$ cat config.mk
export PLATFORM = asap7
export DESIGN_NAME = pwm_generator
export DESIGN_NICKNAME = d
export VERILOG_FILES = /design/src/rtl/pwm_generator_pkg.sv /design/src/rtl/pwm_generator_dead_time_insert.sv /design/src/rtl/pwm_generator.sv
export SDC_FILE = /design/constraint.sdc
export NUM_CORES = 1
export LEC_CHECK = 0
export ABC_AREA = 1
export ABC_CLOCK_PERIOD_IN_PS = 470
export BUFFER_PORTS_ARGS = -buffer_cell BUFx2_ASAP7_75t_R
export CAP_MARGIN = 5
export CORE_UTILIZATION = 45
export CORNER = TC
export CTS_CLUSTER_SIZE = 25
export DETAILED_ROUTE_END_ITERATION = 16
export PLACE_DENSITY = 0.65
export SLEW_MARGIN = 0
export SYNTH_ARGS = -nofsm -noshare
export SYNTH_HDL_FRONTEND = slang
export SYNTH_HIERARCHICAL = 1
export SYNTH_MINIMUM_KEEP_SIZE = 0
export SYNTH_SLANG_ARGS = --single-unit
export TNS_END_PERCENT = 50
$ cat constraint.sdc
# times in ps, capacitances in fF
create_clock -name clk -period 470 [get_ports clk]
set_input_delay 94 -clock clk [delete_from_list [all_inputs] [get_ports clk]]
set_output_delay 94 -clock clk [all_outputs]
set_load 5 [all_outputs]
$ cat src/rtl/pwm_generator_pkg.sv
// Shared definitions for the PWM generator slice.
// Holds the dead-time FSM state encoding, default parameter values and
// a helper that sizes the prescaler counter.
package pwm_generator_pkg;

    localparam int PWM_WIDTH_DEFAULT  = 8;
    localparam int DEAD_WIDTH_DEFAULT = 4;
    localparam int PRESCALE_DEFAULT   = 1;

    // Dead-time insertion states:
    //   DT_ACTIVE - the side matching raw is driven
    //   DT_WAIT   - both sides held low while the dead counter runs
    typedef enum logic {
        DT_ACTIVE = 1'b0,
        DT_WAIT   = 1'b1
    } dt_state_e;

    // Prescaler counter width; a PRESCALE of 1 still gets a 1-bit register
    // so the tick logic needs no special case.
    function automatic int presc_bits(input int n);
        return (n > 1) ? $clog2(n) : 1;
    endfunction

endpackage

$ cat src/rtl/pwm_generator_dead_time_insert.sv
// Dead-time insertion for a complementary H/L output pair.
// Ports: clk, rst (async, active high), raw (PWM level), dead_in (dead time
// in clk cycles), pwm_h / pwm_l (registered outputs, never both high).
module dead_time_insert
    import pwm_generator_pkg::*;
#(
    parameter int DEAD_WIDTH = DEAD_WIDTH_DEFAULT
) (
    input  logic                  clk,
    input  logic                  rst,
    input  logic                  raw,
    input  logic [DEAD_WIDTH-1:0] dead_in,
    output logic                  pwm_h,
    output logic                  pwm_l
);

    dt_state_e             r_state;
    dt_state_e             w_state_nxt;
    logic                  r_raw_d;
    logic [DEAD_WIDTH-1:0] r_dcnt;
    logic [DEAD_WIDTH-1:0] w_dcnt_nxt;
    logic                  r_h;
    logic                  r_l;
    logic                  w_h_nxt;
    logic                  w_l_nxt;
    logic                  w_edge;

    assign w_edge = raw ^ r_raw_d;

    always_ff @(posedge clk or posedge rst) begin
        if (rst) begin
            r_state <= DT_ACTIVE;
            r_raw_d <= 1'b0;
            r_dcnt  <= '0;
            r_h     <= 1'b0;
            r_l     <= 1'b0;
        end else begin
            r_state <= w_state_nxt;
            r_raw_d <= raw;
            r_dcnt  <= w_dcnt_nxt;
            r_h     <= w_h_nxt;
            r_l     <= w_l_nxt;
        end
    end

    always_comb begin
        w_state_nxt = r_state;
        w_dcnt_nxt  = r_dcnt;
        w_h_nxt     = r_h;
        w_l_nxt     = r_l;

        if (w_edge) begin
            // Every raw edge restarts the blanking interval, including edges
            // that arrive while a previous interval is still running.
            if (dead_in == '0) begin
                w_h_nxt     = raw;
                w_l_nxt     = ~raw;
                w_state_nxt = DT_ACTIVE;
            end else begin
                w_h_nxt     = 1'b0;
                w_l_nxt     = 1'b0;
                w_dcnt_nxt  = dead_in;
                w_state_nxt = DT_WAIT;
            end
        end else begin
            case (r_state)
                DT_ACTIVE: begin
                    w_h_nxt = raw;
                    w_l_nxt = ~raw;
                end
                DT_WAIT: begin
                    // The counter is loaded with dead_in on the edge clock, so
                    // expiring at 1 gives exactly dead_in low cycles.
                    if (r_dcnt == DEAD_WIDTH'(1)) begin
                        w_h_nxt     = raw;
                        w_l_nxt     = ~raw;
                        w_state_nxt = DT_ACTIVE;
                    end else begin
                        w_h_nxt    = 1'b0;
                        w_l_nxt    = 1'b0;
                        w_dcnt_nxt = r_dcnt - DEAD_WIDTH'(1);
                    end
                end
                default: begin
                    w_h_nxt     = 1'b0;
                    w_l_nxt     = 1'b0;
                    w_state_nxt = DT_ACTIVE;
                end
            endcase
        end
    end

    assign pwm_h = r_h;
    assign pwm_l = r_l;

endmodule

$ cat src/rtl/pwm_generator.sv
// Edge-aligned PWM with double-buffered period/duty and dead-time insertion.
// Ports: clk, rst (async, active high), enable, period_in (period-1 in ticks),
// duty_in (high ticks), dead_in (dead clks), pwm_h, pwm_l, period_last.
module pwm_generator
    import pwm_generator_pkg::*;
#(
    parameter int WIDTH      = PWM_WIDTH_DEFAULT,
    parameter int DEAD_WIDTH = DEAD_WIDTH_DEFAULT,
    parameter int PRESCALE   = PRESCALE_DEFAULT
) (
    input  logic                  clk,
    input  logic                  rst,
    input  logic                  enable,
    input  logic [WIDTH-1:0]      period_in,
    input  logic [WIDTH-1:0]      duty_in,
    input  logic [DEAD_WIDTH-1:0] dead_in,
    output logic                  pwm_h,
    output logic                  pwm_l,
    output logic                  period_last
);

    localparam int PS_W = presc_bits(PRESCALE);

    logic [PS_W-1:0]  r_presc;
    logic [WIDTH-1:0] r_cnt;
    logic [WIDTH-1:0] r_period;
    logic [WIDTH-1:0] r_duty;
    logic             r_period_last;
    logic             r_raw;
    logic             w_tick;
    logic             w_wrap;
    logic             w_dt_h;
    logic             w_dt_l;

    // With PRESCALE=1 the prescaler never leaves 0, so tick reduces to enable.
    assign w_tick = enable && (r_presc == PS_W'(PRESCALE - 1));
    assign w_wrap = (r_cnt == r_period);

    always_ff @(posedge clk or posedge rst) begin
        if (rst) begin
            r_presc <= '0;
        end else if (!enable || w_tick) begin
            r_presc <= '0;
        end else begin
            r_presc <= r_presc + PS_W'(1);
        end
    end

    // Period counter and shadow registers. Shadows track the inputs freely
    // while stopped so the first period after enable uses current settings,
    // and otherwise update only on the wrap tick for glitch-free edges.
    always_ff @(posedge clk or posedge rst) begin
        if (rst) begin
            r_cnt         <= '0;
            r_period      <= '0;
            r_duty        <= '0;
            r_period_last <= 1'b0;
        end else if (!enable) begin
            r_cnt         <= '0;
            r_period      <= period_in;
            r_duty        <= duty_in;
            r_period_last <= 1'b0;
        end else begin
            r_period_last <= w_tick && w_wrap;
            if (w_tick) begin
                if (w_wrap) begin
                    r_cnt    <= '0;
                    r_period <= period_in;
                    r_duty   <= duty_in;
                end else begin
                    r_cnt <= r_cnt + WIDTH'(1);
                end
            end
        end
    end

    // Duty compare. duty > period naturally gives 100% because cnt never
    // exceeds period; duty = 0 never compares true.
    always_ff @(posedge clk or posedge rst) begin
        if (rst) begin
            r_raw <= 1'b0;
        end else begin
            r_raw <= (r_cnt < r_duty);
        end
    end

    dead_time_insert #(
        .DEAD_WIDTH (DEAD_WIDTH)
    ) u_dead_time (
        .clk     (clk),
        .rst     (rst),
        .raw     (r_raw),
        .dead_in (dead_in),
        .pwm_h   (w_dt_h),
        .pwm_l   (w_dt_l)
    );

    // The dead-time stage keeps tracking raw while stopped; enable masks both
    // switches off immediately so a stopped bridge is always fully off.
    assign pwm_h       = w_dt_h & enable;
    assign pwm_l       = w_dt_l & enable;
    assign period_last = r_period_last;

endmodule
$ cat asap7_excerpts/config.mk
# Some lines of asap7/config.mk
# A value set with ?= is a default, which the design's own settings replace.
export DONT_USE_CELLS          = *x1p*_ASAP7* *xp*_ASAP7*
export DONT_USE_CELLS          += SDF* ICG*
export MIN_ROUTING_LAYER       ?= M2
export MIN_CLK_ROUTING_LAYER   ?= M4
export MAX_ROUTING_LAYER       ?= M7
$ cat asap7_excerpts/tech.lef
# Some lines of asap7/lef/asap7_tech_1x_201209.lef
LAYER M1
  TYPE ROUTING ;
  DIRECTION VERTICAL ;
  PITCH 0.036 ;
  WIDTH 0.018 ;
END M1
LAYER M2
  TYPE ROUTING ;
  DIRECTION HORIZONTAL ;
  WIDTH 0.018 ;
  PITCH 0.045 0.036 ;
END M2
LAYER M3
  TYPE ROUTING ;
  DIRECTION VERTICAL ;
  PITCH 0.036 ;
  WIDTH 0.018 ;
END M3
LAYER M4
  TYPE ROUTING ;
  DIRECTION HORIZONTAL ;
  PITCH 0.048 ;
  WIDTH 0.024 ;
END M4
LAYER M5
  TYPE ROUTING ;
  DIRECTION VERTICAL ;
  PITCH 0.048 ;
  WIDTH 0.024 ;
END M5
LAYER M6
  TYPE ROUTING ;
  DIRECTION HORIZONTAL ;
  PITCH 0.064 ;
  WIDTH 0.032 ;
END M6
LAYER M7
  TYPE ROUTING ;
  DIRECTION VERTICAL ;
  PITCH 0.064 ;
  WIDTH 0.032 ;
  TYPE ROUTING ;
  DIRECTION VERTICAL ;
END M7
# Some lines of asap7/lef/asap7sc7p5t_28_R_1x_220121a.lef
SITE asap7sc7p5t
  CLASS CORE ;
  SIZE 0.054 BY 0.270 ;
END asap7sc7p5t
$ cat asap7_excerpts/setRC.tcl
# Some lines of asap7/setRC.tcl
# Resistance in kohm and capacitance in fF, per um of wire. Final timing uses extracted values instead.
set_layer_rc -layer M2 -resistance 4.62311E-02 -capacitance 1.84542E-01
set_layer_rc -layer M3 -resistance 3.63251E-02 -capacitance 1.53955E-01
set_layer_rc -layer M4 -resistance 2.03083E-02 -capacitance 1.89434E-01
set_layer_rc -layer M5 -resistance 1.93005E-02 -capacitance 1.71593E-01
set_layer_rc -layer M6 -resistance 1.18619E-02 -capacitance 1.76146E-01
set_layer_rc -layer M7 -resistance 1.25311E-02 -capacitance 1.47030E-01
set_wire_rc -signal -resistance 3.23151E-02 -capacitance 1.73323E-01
set_wire_rc -clock -resistance 5.13971E-02 -capacitance 1.44549E-01
$ cat asap7_excerpts/cells.lib
/* Excerpt of the cell library that the flow read, with its values unchanged. It holds, for a
   selection of cell families, the type with the most instances after synthesis of the first run. It
   also covers part of the worst setup path after synthesis of the first run. Delay tables are given
   for some arcs of that path, cut to the rows and columns near its slews and loads. Of an arc's
   conditions, only those that set its delay on the path are kept. All files have the units and
   conditions of the first. Everything else is left out. */
/* asap7/lib/NLDM/asap7sc7p5t_AO_RVT_TT_nldm_211120.lib.gz */
library (asap7sc7p5t_AO_RVT_TT_nldm_211120) {
  delay_model : table_lookup;
  capacitive_load_unit (1,ff);
  leakage_power_unit : "1pW";
  time_unit : "1ps";
  voltage_unit : "1V";
  input_threshold_pct_fall : 50;
  input_threshold_pct_rise : 50;
  nom_temperature : 25;
  nom_voltage : 0.7;
  output_threshold_pct_fall : 50;
  output_threshold_pct_rise : 50;
  slew_lower_threshold_pct_fall : 10;
  slew_lower_threshold_pct_rise : 10;
  slew_upper_threshold_pct_fall : 90;
  slew_upper_threshold_pct_rise : 90;
  operating_conditions (PVT_0P7V_25C) {
    process : 1;
    temperature : 25;
    voltage : 0.7;
  }
  lu_table_template (delay_template_7x7_x1) {
    variable_1 : input_net_transition;
    variable_2 : total_output_net_capacitance;
  }
  cell (AOI21x1_ASAP7_75t_R) {
    area : 0.11664;
    pin (Y) {
      direction : output;
      function : "(!A1 * !B) + (!A2 * !B)";
      max_capacitance : 23.04;
      timing () {
        related_pin : "A2";
        timing_sense : negative_unate;
        timing_type : combinational;
        cell_rise (delay_template_7x7_x1) {
          index_1 ("5, 10, 20");
          index_2 ("5.76, 11.52");
          values ( \
            "29.846, 52.1161", \
            "31.2791, 53.5571", \
            "33.9947, 56.2696" \
          );
        }
      }
    }
    pin (A1) {
      direction : input;
      capacitance : 1.11252;
    }
    pin (A2) {
      direction : input;
      capacitance : 0.963289;
    }
    pin (B) {
      direction : input;
      capacitance : 1.13437;
    }
  }
}
/* asap7/lib/NLDM/asap7sc7p5t_INVBUF_RVT_TT_nldm_220122.lib.gz */
library (asap7sc7p5t_INVBUF_RVT_TT_nldm_211120) {
  lu_table_template (delay_template_7x7_x1) {
    variable_1 : input_net_transition;
    variable_2 : total_output_net_capacitance;
  }
  cell (BUFx12f_ASAP7_75t_R) {
    area : 0.26244;
    pin (Y) {
      direction : output;
      function : "A";
      max_capacitance : 368.64;
      timing () {
        related_pin : "A";
        timing_sense : positive_unate;
        timing_type : combinational;
        cell_rise (delay_template_7x7_x1) {
          index_1 ("40, 80, 160");
          index_2 ("11.52, 23.04, 46.08");
          values ( \
            "27.7024, 32.2982, 40.6709", \
            "34.5034, 39.1339, 47.5545", \
            "43.5814, 48.4611, 56.9025" \
          );
        }
      }
    }
    pin (A) {
      direction : input;
      capacitance : 2.34288;
    }
  }
  cell (INVx1_ASAP7_75t_R) {
    area : 0.04374;
    leakage_power () {
      value : 51.1588;
    }
    pin (Y) {
      direction : output;
      function : "!A";
      max_capacitance : 46.08;
    }
    pin (A) {
      direction : input;
      capacitance : 0.619928;
    }
  }
}
/* asap7/lib/NLDM/asap7sc7p5t_OA_RVT_TT_nldm_211120.lib.gz */
library (asap7sc7p5t_OA_RVT_TT_nldm_211120) {
  cell (OAI21x1_ASAP7_75t_R) {
    area : 0.11664;
    leakage_power () {
      value : 140.085;
    }
    pin (Y) {
      direction : output;
      function : "(!A1 * !A2) + (!B)";
      max_capacitance : 46.08;
    }
    pin (A1) {
      direction : input;
      capacitance : 1.1124;
    }
    pin (A2) {
      direction : input;
      capacitance : 0.952497;
    }
    pin (B) {
      direction : input;
      capacitance : 1.25069;
    }
  }
}
/* asap7/lib/NLDM/asap7sc7p5t_SEQ_RVT_TT_nldm_220123.lib */
library (asap7sc7p5t_SEQ_RVT_TT_nldm_220123) {
  lu_table_template (delay_template_7x7) {
    variable_1 : input_net_transition;
    variable_2 : total_output_net_capacitance;
  }
  cell (DFFASRHQNx1_ASAP7_75t_R) {
    area : 0.37908;
    leakage_power () {
      value : 288.555;
    }
    pin (QN) {
      direction : output;
      function : "IQN";
      max_capacitance : 46.08;
      timing () {
        related_pin : "CLK";
        timing_sense : non_unate;
        timing_type : rising_edge;
        cell_rise (delay_template_7x7) {
          index_1 ("5, 10, 20");
          index_2 ("1.44, 2.88, 5.76");
          values ( \
            "56.4726, 65.0016, 79.1087", \
            "58.1956, 66.7304, 80.8384", \
            "61.5683, 70.0939, 84.197" \
          );
        }
      }
    }
    pin (CLK) {
      direction : input;
      capacitance : 0.462899;
    }
    pin (D) {
      direction : input;
      capacitance : 0.561679;
    }
    pin (RESETN) {
      direction : input;
      capacitance : 0.73979;
    }
    pin (SETN) {
      direction : input;
      capacitance : 1.07945;
    }
    ff (IQN,IQNN) {
      clear : "!SETN";
      clocked_on : "CLK";
      next_state : "!D";
      preset : "!RESETN";
    }
  }
}
/* asap7/lib/NLDM/asap7sc7p5t_SIMPLE_RVT_TT_nldm_211120.lib.gz */
library (asap7sc7p5t_SIMPLE_RVT_TT_nldm_211120) {
  lu_table_template (delay_template_7x7_x1) {
    variable_1 : input_net_transition;
    variable_2 : total_output_net_capacitance;
  }
  cell (NAND2x1_ASAP7_75t_R) {
    area : 0.08748;
    leakage_power () {
      value : 91.2355;
    }
    pin (Y) {
      direction : output;
      function : "(!A) + (!B)";
      max_capacitance : 46.08;
      timing () {
        related_pin : "B";
        timing_sense : negative_unate;
        timing_type : combinational;
        cell_rise (delay_template_7x7_x1) {
          index_1 ("10, 20");
          index_2 ("0.72, 1.44");
          values ( \
            "10.162, 13.1686", \
            "13.3084, 16.7799" \
          );
        }
      }
    }
    pin (A) {
      direction : input;
      capacitance : 0.990183;
    }
    pin (B) {
      direction : input;
      capacitance : 0.990331;
    }
  }
  cell (NAND2x2_ASAP7_75t_R) {
    area : 0.1458;
    pin (Y) {
      direction : output;
      function : "(!A) + (!B)";
      max_capacitance : 92.16;
      timing () {
        related_pin : "B";
        timing_sense : negative_unate;
        timing_type : combinational;
        cell_rise (delay_template_7x7_x1) {
          index_1 ("5, 10, 20");
          index_2 ("1.44, 2.88, 5.76");
          values ( \
            "8.55846, 11.6375, 17.5814", \
            "10.295, 13.3457, 19.2224", \
            "13.4508, 16.9193, 22.8014" \
          );
        }
      }
    }
    pin (A) {
      direction : input;
      capacitance : 1.92205;
    }
    pin (B) {
      direction : input;
      capacitance : 2.03952;
    }
  }
  cell (NOR2x1_ASAP7_75t_R) {
    area : 0.08748;
    leakage_power () {
      value : 82.0628;
    }
    pin (Y) {
      direction : output;
      function : "(!A * !B)";
      max_capacitance : 46.08;
      timing () {
        related_pin : "B";
        timing_sense : negative_unate;
        timing_type : combinational;
        cell_fall (delay_template_7x7_x1) {
          index_1 ("10, 20, 40");
          index_2 ("1.44, 2.88");
          values ( \
            "11.5417, 16.4448", \
            "14.8341, 19.867", \
            "19.5744, 26.2043" \
          );
        }
      }
    }
    pin (A) {
      direction : input;
      capacitance : 1.00136;
    }
    pin (B) {
      direction : input;
      capacitance : 1.01718;
    }
  }
  cell (XNOR2x2_ASAP7_75t_R) {
    area : 0.16038;
    pin (Y) {
      direction : output;
      function : "(A * B) + (!A * !B)";
      max_capacitance : 92.16;
      timing () {
        related_pin : "B";
        timing_sense : negative_unate;
        timing_type : combinational;
        when : "!A";
        cell_fall (delay_template_7x7_x1) {
          index_1 ("40, 80");
          index_2 ("1.44, 2.88, 5.76");
          values ( \
            "42.1618, 45.8018, 51.7357", \
            "47.7911, 51.4048, 57.3205" \
          );
        }
      }
    }
    pin (A) {
      direction : input;
      capacitance : 0.972655;
    }
    pin (B) {
      direction : input;
      capacitance : 0.940348;
    }
  }
}
## The excerpt's cells in the synthesized netlist of the first run

Cells by type:

| cell type | count | total area (um^2) |
|---|---|---|
| INVx1 | 35 | 1.531 |
| DFFASRHQNx1 | 34 | 12.889 |
| NAND2x1 | 32 | 2.799 |
| OAI21x1 | 28 | 3.266 |
| NOR2x1 | 24 | 2.100 |
| NAND2x2 | 18 | 2.624 |
| AOI21x1 | 9 | 1.050 |
| XNOR2x2 | 7 | 1.123 |
| BUFx12f | 1 | 0.262 |
| types not in the excerpt (19) | 58 | 7.305 |
| total | 246 | 34.948 |

## Worst setup path after synthesis of the first run, arc by arc

No wires, ideal clock.

- Path kind: register -> register
- Clock arrival at the launching flip-flop: 0.0 ps

Arc by arc:

| cell type | arc | transitions | slew at the input (ps) | load capacitance (fF) | cell delay (ps) | arrival at the output (ps) |
|---|---|---|---|---|---|---|
| DFFASRHQNx1 | CLK to QN | rise to rise | 0.0 | 4.44 | 70.9 | 70.9 |
| XNOR2x2 | B to Y | rise to fall | 52.3 | 0.99 | 42.8 | 113.7 |
| NAND2x1 | B to Y | fall to rise | 11.0 | 1.02 | 11.7 | 125.4 |
| NOR2x1 | B to Y | rise to fall | 17.1 | 1.50 | 14.1 | 139.5 |
| AOI21x1 | A2 to Y | fall to rise | 17.0 | 9.26 | 46.7 | 186.3 |
| BUFx12f | A to Y | rise to rise | 86.2 | 18.92 | 38.2 | 224.5 |
| NAND2x2 | B to Y | rise to fall | 21.9 | 2.04 | 11.9 | 236.3 |
| NAND2x2 | B to Y | fall to rise | 13.5 | 0.56 | 9.5 | 245.8 |

- Arrival time: 245.8 ps
- Data required time: 448.3 ps
- Slack: 202.6 ps

==> run summary, run 1 <==
The run finished with clean final reports. The fraction of the mapped netlist area in adder cells is 0.00751. Once detail routing completed, the nets flagged for antenna violations numbered 0. The total via count after detailed routing came out at 1988. The net switching fraction of the power is 0.395. The critical path is of the reg2reg type.

The combinational share of power came out at 0.430. The post-CTS setup-driven buffer insertion count is 0. The internal portion of the total power is 0.164 mW. In the routed design, unresolved DRC markers number 0. The worst setup path is launched from a flip-flop. The finished cells cover 40.0 um^2. The first TritonRoute pass finished after 3 iterations.

Port buffering added 25 buffers. The cell with the most instances on the worst path is NAND2x2. The area enclosed by the die boundary is 117 um^2.

The floorplan die width came out at 10.8 um. The count of cells along the worst register-to-register path is 7. The amount of wire on M3 after detailed routing is 255 um. The routed wire length is 530 um. The first-pass GRT wire length came out at 892 um. 0 antenna diodes ended up in the layout.

The number of clock sinks came out at 34. The placed cell count is 362. The mean post-synth cell area is 0.142 um^2.

The combinational family with the most area after synthesis is simple AND/OR/NAND/NOR gates. The sum of M4 wire segment lengths after detailed routing came out at 36 um. The via count of the first global-routing pass is 1930. The CTS clock-pin slew for the worst setup and hold paths came out at 32 ps.

The count of pins over their slew limit was 0. The number of flip-flops and latches in the synthesized netlist is 34. Headroom to the max-slew limit came out at 0.280. Power spread over the standard cell area amounts to 6770 nW/um^2. In the final layout, the share of cells above drive strength 1 is 0.297. The number of instances resized during post-cts repair came out at 0. The placed instances occupy a cell area of 39.2 um^2. The area added between synthesis and finish is 14.5%.

The most used flip-flop cell after synthesis is DFFASRHQNx1. The highest clock rate is 3.22 GHz. In this run the standard cell core region covers 75.6 um^2. The tool flagged a number of max-cap violations equal to 0. The number of buffers on the longest clock path came out at 2. The remaining global-route overflow came out at 0.

The height of the chip came out at 10.8 um. The number of placed I/O pins is 26. The global routing M2 resource utilization came out at 0.146. The number of failing hold endpoints at the final stage came to 0. The largest total area in the synthesized netlist belongs to DFFASRHQNx1. Of the post-synthesis cell area, the dominant cell type holds 0.369. The latest clock arrival within the worst-skew pair is 52 ps.

The worst register-to-register path has a setup slack of 160 ps. The number of standard cells after synthesis came out at 246. The mapped cell area came out at 34.9 um^2. The arrival time of the worst setup path came out at 343 ps. The sort of element at the end of the critical path is a flip-flop. At the pin with the least slew margin, the transition time is 231 ps.

The area fraction in compound gates after synthesis is 0.153. On the critical path, the stage with the largest delay is an instance of DFFASRHQNx1. Setup violations remaining at the end of the flow were counted as 0. The routing usage on M3 is 0.119.

The cell at the root of the clock tree is BUFx2. Before CTS, the worst setup slack after placement is 139 ps. The final-stage net count is 328. The number of clock buffers inserted by TritonCTS is 5.

After detailed routing, the average wire length per cell comes to 1.43 um. By area the synthesized netlist is led by DFFASRHQNx1 37%, OAI21x1 9.3%, NAND2x1 8.0%. The largest fanout on the critical path is 14. The leakage power total came out at 24.9 nW.

Routability-driven placement finished with a final weighted congestion of 0.500. The filler cell count in the final layout is 432. The filler-free cell count of the finished design is 370. For this configuration, the core starts out at a cell density of 0.462. The worst setup slack after layout is 160 ps. The maximum single-stage delay on the critical path is 96 ps. The final total negative setup slack is 0 ps. The warning count from the yosys run came out at 33. After global routing, the most crowded layer is M2.

The worst register-to-register path begins at r_cnt[3]. The placed wire-length estimate came out at 420 um. The share of power burned in the clock network came out at 0.211. The M2 layer wirelength in the final routing is 222 um. In the global route stage, M4 resource usage came out at 0.0196.

The detail-routed via count per cell is 5.37. The sequential element share of the synthesized area came out at 0.369. TritonCTS built the clock tree. Entering global routing, the biggest net connects 27 pins.

The overall global routing resource usage is 0.0623. The endpoint identified for the worst register-to-register timing path is r_period[1]. After floorplanning, the core was divided into 32 placement rows. The critical path data required time is 503 ps. The DRC marker count from the first detailed-route iteration came out at 54. The post-route clock period utilization is 0.661. Setup repair after global routing left no endpoint under its margin.

Of all flip-flops after synthesis, the portion carrying an async set or reset was 1.00. The number of H-tree levels is 2. The post-route total power is 0.271 mW. The min-delay analysis places its worst path in the category in2async. Of the total synthesized cell area, the portion taken by XOR and XNOR cells is 0.122. In this run the power spent charging and discharging nets is 0.107 mW. The share of total power dissipated in sequential elements is 0.359.

The worst voltage drop across the vdd grid is 2.13 mV. The simple-gate area share of the yosys netlist came out at 0.275. The unique cell type count in the Yosys netlist came out at 28. The time the worst path needs with I/O delays and setup came out at 310 ps. The clock arrives with 5.46 ps of skew. Traced cell by cell, the critical path runs through XNOR2x1 > NAND2x1 > NOR2x1 > AOI21x1 > BUFx3 > NAND2x2 > NAND2x2.

The quantity of hold-fixing buffers added after cts is 0.
## cells by family after synthesis
| logic type | after synthesis |
|---|---|
| simple gates | 93 |
| xor+xnor | 26 |
| fa+ha+maj | 2 |
| other cells | 2 |
| buf+inv | 42 |
| flops | 34 |
| compound gates | 47 |
## cell usage after synthesis, types with 3 or more instances
cell,number
XOR2x2,13
XNOR2x2,7
INVx1,35
XNOR2x1,6
DFFASRHQNx1,34
OAI21x1,28
NAND2x2,18
NOR2x1,24
OA21x2,3
NAND2x1,32
AOI21x1,9
AND2x2,9
BUFx6f,4
AO21x1,4
NOR3x1,3
## worst max-delay path, delay by kind of cell (launching register included)
kind            cells  cell delay [ps]
flops               1               96
simple gates        4               66
buf+inv             1               58
xor+xnor            1               36
compound gates      1               27
## cell usage in the layout (no fill, tap or decap)
cell	n
DFFASRHQNx1	34
MAJx2	2
AO21x1	4
OR3x1	1
NOR2x2	2
AND4x1	1
OAI21x1	28
INVx2	1
AOI21x1	9
AO21x2	1
BUFx3	1
INVx1	35
AND2x2	9
BUFx2	31
OA21x2	3
NAND3x1	1
BUFx8	1
XNOR2x1	6
OAI22x1	1
TIEHIx1	34
NOR2x1	24
OA211x2	1
BUFx10	1
XNOR2x2	7
AND3x1	2
NAND2x2	18
NOR3x1	3
NAND2x1	32
XOR2x2	13
## layer usage
metal | part of all wire | vias to the layer above
M6 | 0 | 0
M1 | - | 827
M2 | 0.42 | 1087
M5 | 0.028 | 0
M7 | 0 | -
M4 | 0.068 | 15
M3 | 0.48 | 59
## power groups by stage
| stage | Sequential, mW | Combinational [mW] | Clock, mW |
|---|---|---|---|
| after global routing | 0.0986 | 0.124 | 0.0603 |
| after CTS | 0.0976 | 0.117 | 0.0582 |
| after floorplan | 0.0980 | 0.106 | 0 |
| after detailed placement | 0.0998 | 0.117 | 0 |
| final | 0.0974 | 0.116 | 0.0571 |
| after global placement | 0.0999 | 0.116 | 0 |
## worst max path at each step
stage / startpoint / end / cells past startpoint
2_1_floorplan: r_cnt[6] / r_duty[1] / 7
3_3_place_gp: enable / r_period[3] / 6
3_5_place_dp: enable / r_period[3] / 6
4_1_cts: r_cnt[3] / r_period[0] / 7
5_1_grt: r_cnt[3] / r_period[0] / 7
6_report: r_cnt[3] / r_period[1] / 7
## state kept, by name (all words and copies together), names as in the netlist
name / cells
period_last: 1
r_cnt: 8
r_duty: 8
r_period: 8
r_raw: 1
u_dead_time/pwm_h: 1
u_dead_time/pwm_l: 1
u_dead_time/r_dcnt: 4
u_dead_time/r_raw_d: 1
u_dead_time/r_state: 1
## through the flow
step / utilization / hold slack [ps]
global placement: 0.519 / 59.9
global route: 0.530 / 47.6
CTS: 0.530 / 49.9
floorplan: - / 57.4
finish: 0.530 / 51.3
detailed placement: 0.519 / 61.1
## final cells by class
| class | instances | area (um^2) | share of cell area |
|---|---|---|---|
| clock buffers | 8 | 0.816 | 0.0204 |
| inverters | 36 | 1.59 | 0.0397 |
| multi-input cells | 168 | 19.5 | 0.486 |
| flip-flops and latches | 34 | 12.9 | 0.322 |
| well taps | 64 | 1.87 | 0.0466 |
| tie cells | 34 | 1.49 | 0.0372 |
| repair buffers | 26 | 1.91 | 0.0477 |
(Power assumes the default switching activity.)
==> inputs of run 2 (changes only) <==
Settings changed: ABC_CLOCK_PERIOD_IN_PS 470 to 310.
Clock period 470 ps to 310 ps, I/O delays scaled along.
==> run 2 against run 1 <==
- cell count grew 1.1%
- clock power grew 53%
- fmax grew 13%
- routed wire length shrank 2.1%
- register-to-register slack lost 120 ps
- die area is the same
- final area grew 1.0%
- total power grew 52%
==> run summary, run 2 (synthesized netlist as in run 1, its figures left out) <==
In this run the post-CTS setup repair buffer count came out at 0. The worst setup slack after layout is 36.3 ps. Setup repair after global routing left no endpoint under its margin. The area enclosed by the die boundary is 117 um^2. The final layout contains 332 nets. Across every metal layer, demand over resource in global routing totals 0.0600. The power density relative to cell area came out at 10200 nW/um^2. For the finished layout, the period the worst path requires is 274 ps.

The cell with the largest stage delay on the worst path is DFFASRHQNx1. The worst voltage drop across the vdd grid came out at 3.15 mV. The count of cells along the worst register-to-register path is 6. The DRC marker count from the first detailed-route iteration is 16. For the worst setup path, the data required time is 343 ps. The total via count after detailed routing came out at 2056.

The number of instances resized during post-cts repair came out at 0. In the final layout, flip-flops and latches occupy 12.9 um^2. The first detailed-routing pass took 2 iterations.

The filler cell count in the final layout came out at 427. The library cell used most frequently in the layout, excluding fill and tap cells, is INVx1. The first-pass GRT wire length is 877 um. The flow ran to the end, and the final reports show no timing, DRC or antenna violations. The highest clock rate came out at 3.65 GHz. The largest fanout on the critical path came out at 16. The remaining global-route overflow came out at 0. The remaining max-slew budget at the tightest pin came out at 0.704. The starting density of the core came out at 0.462. The number of clock buffers inserted by TritonCTS came out at 5. The category of the critical setup timing path is reg2reg. The arrival time of the worst setup path came out at 306 ps. Clock tree synthesis selected as its root buffer the cell BUFx2. TritonCTS built the clock tree. Leaving out fill and tap cells, the most frequent cells in the layout are 35 x INVx1, 34 x DFFASRHQNx1, 34 x TIEHIx1. The number of failing hold endpoints at the final stage came to 0. The cell depth of the worst min-delay path came out at 3. Prior to clock tree synthesis, the placed netlist has a worst setup slack of 44.6 ps. The global routing M2 resource utilization is 0.140.

Row generation in the floorplan step produced 32 rows. The maximum single-stage delay on the critical path is 90 ps. The maximum number of pins on one net before global-route repair is 27. The number of placed I/O pins came out at 26.

The count of pins over their slew limit was 0. The antenna violation net count after detailed routing is 0. At the later pin of the worst-skew pair, clock insertion delay measures 52 ps. The residual DRC count came out at 0.

The core footprint came out at 75.6 um^2. For this design, the sink count on the clock tree is 34. The final total negative setup slack is 0 ps. In this run the vertical extent of the chip is 10.8 um. The tool flagged a number of max-cap violations equal to 0.

The placed wire-length estimate is 406 um. The busiest metal layer after global routing is M2. From synthesis to final layout, the design area changed by 15.7%. For this run, global-route usage on M4 was measured as 0.0150. The combined area of the multi-input logic cells is 19.5 um^2. The routed wire length came out at 519 um. The floorplan die width came out at 10.8 um. For this design the static power due to leakage is 25.5 nW. The worst clock skew came out at 5.61 ps.

The kind of launch point of the worst setup path is a flip-flop. The worst setup path is captured at a flip-flop. For the pin with the worst max-slew slack, the measured transition is 94.7 ps.

The number of H-tree levels came out at 2. The critical path goes through XOR2x2 > NOR2x1 > NAND2x1 > NOR2x2 > OAI21x1 > NAND2x2. After detailed routing, the average wire length per cell comes to 1.39 um. The number of hold buffers added after CTS was 0. The count of endpoints failing setup in the final report is 0. The via count of the first global-routing pass came out at 1923.

In this run the worst hold path is classified as in2reg. For this run, global-route usage on M3 was measured as 0.118. In the final layout, the share of cells above drive strength 1 is 0.306. The CTS clock-pin slew for the worst setup and hold paths came out at 33 ps. In the final layout, the registers with the most flip-flops are r_cnt x8, r_duty x8, r_period x8. The final weighted congestion of routability-driven global placement is 0.505. The number of buffers on the longest clock path is 2. The number of inserted diodes came out at 0. The post-route clock period utilization is 0.883. The number of input and output port buffers inserted came out at 25.

After detailed routing, the number of vias per cell comes to 5.50.
[run 2: cell count changes in the layout (fill, tap and decap cells not counted), sizes merged]
cell	delta
BUF	+4
[run 2: metrics by stage]
stage	util	std cells	hold WS (ps)	area, um^2	power (mW)
2_1_floorplan	-	278	57.4	36.3	0.308
6_report	0.535	374	19.3	40.4	0.412
5_1_grt	0.535	374	16.0	40.4	0.430
3_3_place_gp	0.524	366	59.4	39.6	0.328
3_5_place_dp	0.524	366	59.6	39.6	0.329
4_1_cts	0.535	374	19.0	40.4	0.414
[run 2: area by class of cell]
class,instances,share of cell area
Multi-Input combinational cell,168,0.481
Sequential cell,34,0.319
Timing Repair Buffer,30,0.0573
Tap cell,64,0.0462
Inverter,36,0.0393
Tie cell,34,0.0368
Clock buffer,8,0.0202
[run 2: critical path, delay by kind of cell, from the launching register on]
kind                      cells  cell delay [ps]
AOI/OAI and AO/OA             1               25
DFF                           1               90
and+or+nand+nor               4               95
xor gates and xnor gates      1               38
[run 2: report_power, final]
group / internal [mW] / switching, mW
sequential: 0.127 / 0.0211
combinational: 0.0790 / 0.0977
clock: 0.0438 / 0.0434
total: 0.249 / 0.162
[run 2: worst paths after layout]
path / startpoint / end / slack [ps]
max: r_cnt[2] / r_period[0] / 36
min: period_in[3] / r_period[3] / 19
max reg2reg: r_cnt[2] / r_period[0] / 36
min reg2reg: r_raw / u_dead_time/r_raw_d / 58
max in group asynchronous: rst / r_period[0] / 241
min in group asynchronous: rst / u_dead_time/pwm_l / 20
[run 2: metal layers]
| layer | vias up | wire, um |
|---|---|---|
| M7 | - | 0 |
| M1 | 835 | - |
| M2 | 1133 | 220 |
| M3 | 68 | 247 |
| M5 | 0 | 19 |
| M4 | 20 | 32 |
| M6 | 0 | 0 |
==> inputs of run 3 (changes only) <==
Settings changed: CORE_UTILIZATION 45 to 50, PLACE_DENSITY 0.65 to 0.71, SKIP_CTS_REPAIR_TIMING from default to 1.
==> run 3 against run 2 <==
- critical endpoint is now r_period[2]
- total power shrank 4.0%
- largest power group unchanged
- combinational power is essentially flat
- largest cell class unchanged
- worst setup slack gained 6.6 ps
==> run summary, run 3 (synthesized netlist as in run 1, its figures left out) <==
In the final layout, the registers with the most flip-flops are r_cnt x8, r_duty x8, r_period x8. The CTS clock-pin slew for the worst setup and hold paths is 36 ps. The multi-input combinational cells in the finished layout cover a total of 19.5 um^2. The number of input and output port buffers inserted is 25. The transition time at the pin with the least slew margin came out at 94.9 ps. Adding up every negative setup slack in the final design gives 0 ps. The post-route clock period utilization came out at 0.862.

The maximum number of pins on one net before global-route repair came out at 27. By startpoint and endpoint, the worst setup path is classified as reg2reg. The share of power burned in the clock network is 0.177. In the detailed route, the total length drawn on M4 is 41 um. The number of max-capacitance violations reported is 0.

The power density relative to cell area is 9870 nW/um^2. For this configuration, the core starts out at a cell density of 0.519. The remaining global-route overflow is 0.

The filler-free cell count of the finished design came out at 369. The time the worst path needs with I/O delays and setup is 267 ps. The critical path starts at r_cnt[2]. For this run, the total global-route usage over all layers was measured as 0.0638. The M2 layer wirelength in the final routing is 210 um. The number of placement rows came out at 30.

The ratio of cells with drive above 1 in the final layout came out at 0.304. The largest fanout on the critical path came out at 16. The antenna violation net count after detailed routing came out at 0. The number of placed I/O pins came out at 26. The via count of the first global-routing pass is 2022. After detailed routing, the average wire length per cell comes to 1.37 um. Routability-driven placement finished with a final weighted congestion of 0.554.

The worst hold path belongs to the class in2async. The tree is rooted in a BUFx2. Registers take 12.9 um^2. The worst slack on hold paths came out at 16.6 ps. The leakage power total came out at 25.1 nW. The die is 10.4 um tall.

The first-pass GRT wire length is 895 um. The kind of launch point of the worst setup path is a flip-flop. After detailed routing, the number of remaining DRC violations is 0. The number of inserted diodes is 0. The detail-routed via count per cell came out at 5.51.

IR analysis of the VDD net gives a maximum drop of 2.62 mV. The combinational share of power came out at 0.451. Summing over every cut layer, the via total after detailed routing is 2034. The start of the worst register-to-register path is r_cnt[2]. TritonCTS built the clock tree.

The final standard cell utilization of the core is 0.594. The number of detailed-routing iterations run before antenna repair came out at 3. The amount of wire on M3 after detailed routing is 240 um. The area enclosed by the die boundary is 107 um^2.

The DRC marker count from the first detailed-route iteration is 19. Summed over all layers, the routed wires come to 507 um. The latest clock arrival within the worst-skew pair is 54 ps. The placed wire-length estimate came out at 406 um.

Across the routed clock network, the largest skew measured is 5.36 ps. The count of pins over their slew limit is 0. Once placement completed, the tool counted placed cells totaling 361. The count of endpoints failing setup in the final report is 0. The internal power contribution is 0.226 mW. The number of failing hold endpoints at the final stage is 0.

Setup repair after global routing left no endpoint under its margin. At the worst endpoint, the required time is 346 ps. The number of clock buffers inserted by TritonCTS is 5. The remaining max-slew budget at the tightest pin came out at 0.703. For this design the total switching power over the nets is 0.169 mW. The arrival time of the worst setup path came out at 304 ps.

The worst setup path is captured at a flip-flop. The final-stage net count is 331. The clock tree synthesis step divided the H-tree into 2 levels. No sink is reached through more buffers than the 2 on the longest clock path.

The top cell types in the final layout, fill and taps aside, are 35 x INVx1, 34 x DFFASRHQNx1, 34 x TIEHIx1. Of the total power, the share spent switching nets is 0.427. The number of clock sinks came out at 34. The run finished with clean final reports. Derived from the worst setup path, the maximum achievable clock frequency is 3.74 GHz. The library cell used most frequently in the layout, excluding fill and tap cells, is INVx1. The filler cell count in the final layout came out at 374. From synthesis to final layout, the design area changed by 14.5%. The core region is 67.4 um^2. The die is 10.4 um wide. The share of power burned in registers came out at 0.372.
[run 3: cell count changes in the layout (fill, tap and decap cells not counted), sizes merged]
cell,before,now
BUF,38,34
INV,36,39
[run 3: final cells by class]
class,instances,area share
clock buffer,5,0.00911
clock inverter,3,0.00619
inverter,36,0.0397
multi-input combinational,168,0.486
sequential,34,0.322
tap,60,0.0437
tie,34,0.0372
timing repair buffer,29,0.0557
[run 3: stage by stage]
stage          worst slack (ps)  total power [mW]  area [um^2]
2_1_floorplan              42.6             0.308         36.3
3_3_place_gp               49.0             0.327         39.4
3_5_place_dp               46.2             0.330         39.4
4_1_cts                    41.3             0.398         40.0
5_1_grt                    31.8             0.413         40.0
6_report                   42.8             0.395         40.0
[run 3: power by group through the flow]
stage               logic [mW]  registers [mW]  clock network, mW
floorplan                0.160           0.149                  0
global route             0.189           0.149             0.0751
CTS                      0.179           0.148             0.0711
global placement         0.177           0.151                  0
finish                   0.178           0.147             0.0698
detailed placement       0.179           0.151                  0
[run 3: worst paths after layout]
check                           cells after the start                     to  slack, ps
worst min register to register                      1    u_dead_time/r_raw_d         59
min in group clk                                    3              r_duty[0]         17
worst min-delay path                                2  u_dead_time/r_dcnt[1]         17
worst max register to register                      6            r_period[2]         43
max in group asynchronous                           3              r_duty[7]        246
worst max-delay path                                6            r_period[2]         43
[run 3: critical path, cell delays in order (launching register included)]
cell and delay (ps):
DFFASRHQNx1 90, XOR2x2 38, NOR2x1 13, NAND2x1 17, NOR2x2 45, OAI21x1 24, NAND2x2 16
[run 3: routing by layer]
| layer | up-vias | global-route usage | share of wire |
|---|---|---|---|
| M1 | 835 | - | - |
| M2 | 1110 | 0.148 | 0.41 |
| M3 | 76 | 0.120 | 0.47 |
| M4 | 13 | 0.0253 | 0.081 |
| M5 | 0 | 0.0201 | 0.028 |
| M6 | 0 | 0 | 0 |
| M7 | - | 0 | 0 |
